### config.mk
export PLATFORM = asap7
export DESIGN_NAME = misr64
export DESIGN_NICKNAME = d
export VERILOG_FILES = /design/src/rtl/mul32_sig_pkg.sv /design/src/rtl/mul32_sig_chk_misr64.sv
export SDC_FILE = /design/constraint.sdc
export NUM_CORES = 1
export LEC_CHECK = 0
export ABC_CLOCK_PERIOD_IN_PS = 110
export BUFFER_PORTS_ARGS = -buffer_cell BUFx2_ASAP7_75t_R
export CAP_MARGIN = 20
export CORE_UTILIZATION = 45
export CORNER = BC
export CTS_CLUSTER_DIAMETER = 30
export DETAILED_ROUTE_END_ITERATION = 8
export PLACE_DENSITY = 0.75
export SYNTH_ARGS = -nofsm -noshare
export SYNTH_HDL_FRONTEND = slang
export SYNTH_SLANG_ARGS = --single-unit
export TNS_END_PERCENT = 5
### constraint.sdc
# times in ps, capacitances in fF
create_clock -name clk -period 110 [get_ports clk]
set_input_delay 11 -clock clk [delete_from_list [all_inputs] [get_ports clk]]
set_output_delay 11 -clock clk [all_outputs]
set_load 2 [all_outputs]
### src/rtl/mul32_sig_pkg.sv
// Shared definitions for the multiplier result checker: FSM encoding and MISR constants.
package mul32_sig_pkg;

  typedef enum logic [1:0] {
    ST_IDLE  = 2'b00,
    ST_SKIP  = 2'b01,
    ST_ACCUM = 2'b10,
    ST_DONE  = 2'b11
  } sig_state_e;

  localparam logic [63:0] MISR_POLY = 64'h0000_0000_0000_001B;
  localparam logic [63:0] MISR_SEED = 64'hFFFF_FFFF_FFFF_FFFF;

  // One MISR fold: shift left, reduce by the polynomial on carry-out, mix in data.
  function automatic logic [63:0] misr_step(input logic [63:0] s, input logic [63:0] d);
    return {s[62:0], 1'b0} ^ (s[63] ? MISR_POLY : 64'h0) ^ d;
  endfunction

endpackage

### src/rtl/mul32_sig_chk_misr64.sv
// 64-bit multiple-input signature register; load (seed) takes priority over fold.
module misr64
  import mul32_sig_pkg::*;
(
  input  logic        clk,
  input  logic        load,
  input  logic        en,
  input  logic [63:0] d,
  output logic [63:0] q
);

  always_ff @(posedge clk) begin
    if (load) begin
      q <= MISR_SEED;
    end else if (en) begin
      q <= misr_step(q, d);
    end
  end

endmodule

==> impl_metrics.ini, run 1 <==
[run_status]
outcome = finished with violations
failed_checks = setup timing

[timing]
final_hold_viol_count = 0
relSlewSlack_pct = 88.4
setup_viol = 91
worst_slack_ps = -24.5
period_share_pct = 122
slew_violations = 0
max_slew.worst_pin.slew_ps = 37.2
min_period_ps = 134
hold-worst-slack_ps = 5.46
rsz0062_at_grt = yes
fin_skew_ps = 3.22
max_clock_freq_mhz = 7440

[clock_network]
cts_root_buf = BUFx4
ctsHtreeMaxLevel = 3
numCtsBuffers = 9
clk_latency_ps = 47
cts_sinks = 64
clk_pin_slew_ps = 19
cts_tree = built
cts_buffer_depth = 2

[final_layout]
area_growth_pct = 50.5
largest_register_ffs = 64
top_regs = q: 64 flops
drive_gt1_share_pct = 71.6
n_fill_cell = 536
num-nets-final = 744
antenna_cells = 0
max_flop_register = q
stdcell_area_um2 = 78.0

[die]
die_area_um2 = 162
core_area_um2 = 113
pin_count = 131
row_count = 39
start_util_pct = 46.0
die_w_um = 12.7
die_height_um = 12.7

[min_path]
hold_class = input pin to register

[detailed_routing]
dr_wl_m4_um = 76
via_per_inst = 5.30
wl_m2_um = 377
drc = 0
wl_per_cell_um = 1.41
wl_um = 1070
drt_iter0_drc = 20
vias = 4031
drtPass1Iterations = 2
ant_nets = 0
routed-wl-m3_um = 543

[logic_synthesis]
yosysUniqueCellTypes = 12
synth_area_leader_cell = DFFHQNx1
synthCells = 407
yosys_register_bits = 64
yosys_warnings = 1
ys_top_cells_by_count = XNOR2x2, INVx1, AO21x1, DFFHQNx1
synth_nets = 474
synth-seq-area-share_pct = 36.0
synthFlopType = DFFHQNx1
synthesis.area_um2 = 51.8
yosysMostFrequentCell = XNOR2x2
synth.avg_cell_area_um2 = 0.127
synth_area_leaders = DFFHQNx1, XNOR2x2, AO21x1
synth-compound-area-share_pct = 11.5
synthXorXnorAreaFrac_pct = 20.7
synth_comb_area_leader = XOR/XNOR gates
synth-adder-area-share_pct = 0
ys_async_sr_fraction_pct = 0
synth_top_area_share_pct = 36.0
synthSimpleGateAreaFrac_pct = 20.6

[placement]
placed_area_um2 = 67.5
hpwl_um = 759
place_congestion = 0.534
numPortBuffers = 130

[critical_path]
crit_path_max_fanout = 2
start_kind = register
endpoint_kind = primary output
critPathKind = register to primary output
critPathArrivalTime_ps = 123
crit_required_ps = 99

[global_route]
grt_pass1_vias = 4225
grtUsageTotal_pct = 8.30
grt_max_degree = 29
grt_overflow_total = 0
grt_pass1_wl_um = 1760

[power]
powerDensity_nw_per_um2 = 35600
ir_drop_mv = 16.8
leakage_uw = 0.0576

[flow_run]
cap_violations = 0
-- through the flow --
step	util (%)	std cells	TNS, ps	power [µW]	setup slack [ps]
after CTS	68.5	752	-1446	2760	-25.0
after floorplan	-	407	-19.0	1640	-5.54
final	69.2	760	-1451	2770	-24.5
after detailed placement	60.0	668	-50.2	1910	-3.00
after global routing	69.2	760	-1910	2860	-30.2
after global placement	60.0	668	-18.8	1900	-1.61
-- placed cells by master (no fill, tap or decap) --
| cell | count |
|---|---|
| BUFx3 | 205 |
| BUFx2 | 70 |
| XNOR2x2 | 67 |
| AO21x1 | 64 |
| DFFHQNx1 | 64 |
| INVx2 | 63 |
| NOR2x1 | 61 |
| OR2x2 | 61 |
| BUFx4 | 9 |
| BUFx6f | 8 |
| OAI21x1 | 3 |
| INVx1 | 2 |
| BUFx12 | 2 |
| BUFx4f | 2 |
| INVx3 | 1 |
-- power by group --
part           switching [µW]  internal, µW  leakage [µW]
logic                     375           682        0.0474
registers                45.5           965       0.00881
clock network             320           388       0.00145
-- cell type report --
| class | count | area [µm²] | share of cell area, % |
|---|---|---|---|
| Timing Repair Buffer | 281 | 24.1 | 30.9 |
| Inverter | 65 | 3.76 | 4.83 |
| Clock buffer | 15 | 1.76 | 2.26 |
| Multi-Input combinational cell | 256 | 27.4 | 35.1 |
| Tap cell | 78 | 2.27 | 2.92 |
| Sequential cell | 64 | 18.7 | 23.9 |
| Clock inverter | 1 | 0.0729 | 0.0935 |
-- metal layers --
| layer | track usage, % | part of all wire [%] | vias up |
|---|---|---|---|
| M1 | - | - | 1744 |
| M2 | 15.7 | 35 | 2014 |
| M3 | 17.9 | 51 | 190 |
| M4 | 2.81 | 7.1 | 83 |
| M5 | 4.06 | 6.5 | 0 |
| M6 | 0 | 0 | 0 |
| M7 | 0 | 0 | - |
-- path summary, 6_finish.rpt --
check | cells after the start | startpoint | endpoint | slack, ps
worst max-delay path | 3 | q[17] | q[17] | -24
worst max register to register | 5 | q[0] | q[1] | -19
worst min-delay path | 3 | en | q[56] | 5
worst min register to register | 3 | q[1] | q[1] | 62
-- cell families after synthesis --
family | after synthesis
AO/OA/AOI/OAI | 67
XOR/XNOR | 67
buffers and inverters | 87
flip-flops | 64
AND/OR/NAND/NOR | 122
-- critical path, stage by stage (launching register included) --
cell	delay, ps
DFFHQNx1	42
BUFx3	17
INVx2	5
BUFx3	13
-- what timing repair did --
item,4_1_cts,5_1_grt
setup endpoints to repair,64,121
hold buffers,2,1
setup buffers,67,7
pin swaps,19,33
hold endpoints to repair,3,2
resized for setup,127,2
Power figures use the tool's default switching activity.
==> run 2, diff against run 1 <==
- ABC_AREA: default -> 1
- BUFFER_PORTS_ARGS: -buffer_cell BUFx2_ASAP7_75t_R -> default
- DONT_BUFFER_PORTS: default -> 1
- PLACE_DENSITY: 0.75 -> default
==> impl_metrics.ini, run 2 <==
[critical_path]
start_kind = register
reg2reg_slack_ps = -2
critPathArrivalTime_ps = 115
crit_path_max_fanout = 2
crit_required_ps = 99
path_cells = INVx1, BUFx3
worst_path_largest_cell_delay_ps = 43
endpoint_kind = primary output
crit_buf_inv = 2
critPathKind = register to primary output
critical_path.top_delay_family = flip-flops
worst_path_max_delay_cell = DFFHQNx1

[die]
core_area_um2 = 102
pin_count = 131
start_util_pct = 46.5
die_w_um = 12.3
die_height_um = 12.3
die_area_um2 = 150
row_count = 37

[final_layout]
top_regs = q: 64 flops
num-nets-final = 596
max_flop_register = q
antenna_cells = 0
final_cell_mix = BUFx2, BUFx3, XNOR2x2, DFFHQNx1
largest_register_ffs = 64
final_util_pct = 62.4
final_common_cell = BUFx2
drive_gt1_share_pct = 66.5
area_growth_pct = 34.1
n_fill_cell = 531

[logic_synthesis]
synthCells = 352
synth-seq-area-share_pct = 39.4
synthFlopType = DFFHQNx1
synth_area_leaders = DFFHQNx1, XNOR2x2, AO21x2
synthesis.area_um2 = 47.4
synth_nets = 419
synth_area_leader_cell = DFFHQNx1
yosysUniqueCellTypes = 15
synth_top_area_share_pct = 39.4
ys_async_sr_fraction_pct = 0
synth.avg_cell_area_um2 = 0.135
yosys_warnings = 1
yosys_register_bits = 64
ys_top_cells_by_count = DFFHQNx1, INVx1, XNOR2x2

[timing]
setup_viol = 66
relSlewSlack_pct = 35.7
rsz0062_at_grt = yes
max_clock_freq_mhz = 7940
worst_slack_ps = -15.9
final_hold_viol_count = 21
hold-worst-slack_ps = -3.74
min_period_ps = 126
max_slew.worst_pin.slew_ps = 206
period_share_pct = 114
fin_skew_ps = 3.45
slew_violations = 0

[global_route]
grtUsageTotal_pct = 7.82
grt_overflow_total = 0
grt_pass1_wl_um = 1490
grt_pass1_vias = 3216
grt_max_degree = 69

[power]
leakage_uw = 0.0421
ir_drop_mv = 12.3
powerDensity_nw_per_um2 = 35500

[min_path]
hold_class = input pin to register

[placement]
place_congestion = 0.535
place_ws_ps = 2.25
numPortBuffers = 0
hpwl_um = 650

[detailed_routing]
wl_um = 1060
drtPass1Iterations = 2
via_per_inst = 6.00
vias = 3639
drc = 0
drt_iter0_drc = 45
wl_per_cell_um = 1.75
ant_nets = 0

[run_status]
outcome = finished with violations
failed_checks = hold timing, setup timing

[clock_network]
numCtsBuffers = 9
cts_root_buf = BUFx2
ctsHtreeMaxLevel = 3
clk_latency_ps = 45
cts_buffer_depth = 2
cts_sinks = 64
clk_pin_slew_ps = 22
cts_tree = built

[flow_run]
cap_violations = 0
-- run 2: cell types whose count changed after synthesis, moves of 5 or more --
cell and change:
BUFx6f +6, NOR2x1 -58, BUFx12f -6, OR2x2 -61, BUFx2 -6, BUFx3 +5, AO21x2 +61
-- run 2: path summary, 6_finish.rpt --
path              start     to  depth (start not counted)
hold reg to reg   q[63]   q[1]                          3
hold / removal    d[12]  q[12]                          3
setup reg to reg   q[2]   q[3]                          4
setup / recovery  q[32]  q[32]                          2
-- run 2: power by group --
group / internal, µW / switching (µW) / leakage (µW) / total, µW
registers: 958 / 58.3 / 0.00883 / 1020
clock network: 159 / 300 / 0.000614 / 459
logic: 499 / 283 / 0.0327 / 782
-- run 2: layer usage --
metal | vias up | GRT usage [%] | routed length (µm)
M1 | 1455 | - | -
M2 | 1873 | 15.9 | 373
M3 | 219 | 13.5 | 509
M4 | 92 | 4.79 | 106
M5 | 0 | 4.89 | 68
M6 | 0 | 0 | 0
M7 | - | 0 | 0
-- run 2: cell type report --
cell class	instances	area (µm²)	share of cell area, %
Clock buffer	13	0.948	1.49
Clock inverter	1	0.0729	0.115
Multi-Input combinational cell	201	23.6	37.1
Inverter	66	3.24	5.09
Sequential cell	64	18.7	29.4
Tap cell	74	2.16	3.39
Timing Repair Buffer	187	14.9	23.5
-- run 2: cells by family after synthesis --
group | Yosys count | synth area share (%)
buf+inv | 87 | 10.9
xor+xnor | 67 | 22.7
compound gates | 131 | 26.5
simple gates | 3 | 0.554
flops | 64 | 39.4
-- run 2: tightest hold or removal path: stages --
cell and delay [ps]:
BUFx2 10, XNOR2x2 17, AO21x2 16
-- run 2: timing repair --
item | 4_1_cts | 5_1_grt
pin swaps | 0 | 5
endpoints found under the setup margin | 64 | 67
gates resized for setup | 20 | 2
hold buffers | 9 | 102
hold endpoints to repair | 64 | 64
setup buffers | 24 | 4
-- run 2: metrics by stage --
| step | power (µW) | TNS [ps] | std cells | area [µm²] |
|---|---|---|---|---|
| after floorplan | 1540 | 0 | 352 | 47.4 |
| after global placement | 1600 | 0 | 453 | 51.7 |
| after detailed placement | 1610 | 0 | 453 | 51.7 |
| after CTS | 2110 | -789 | 500 | 55.8 |
| after global routing | 2330 | -1134 | 606 | 63.6 |
| final | 2260 | -683 | 606 | 63.6 |
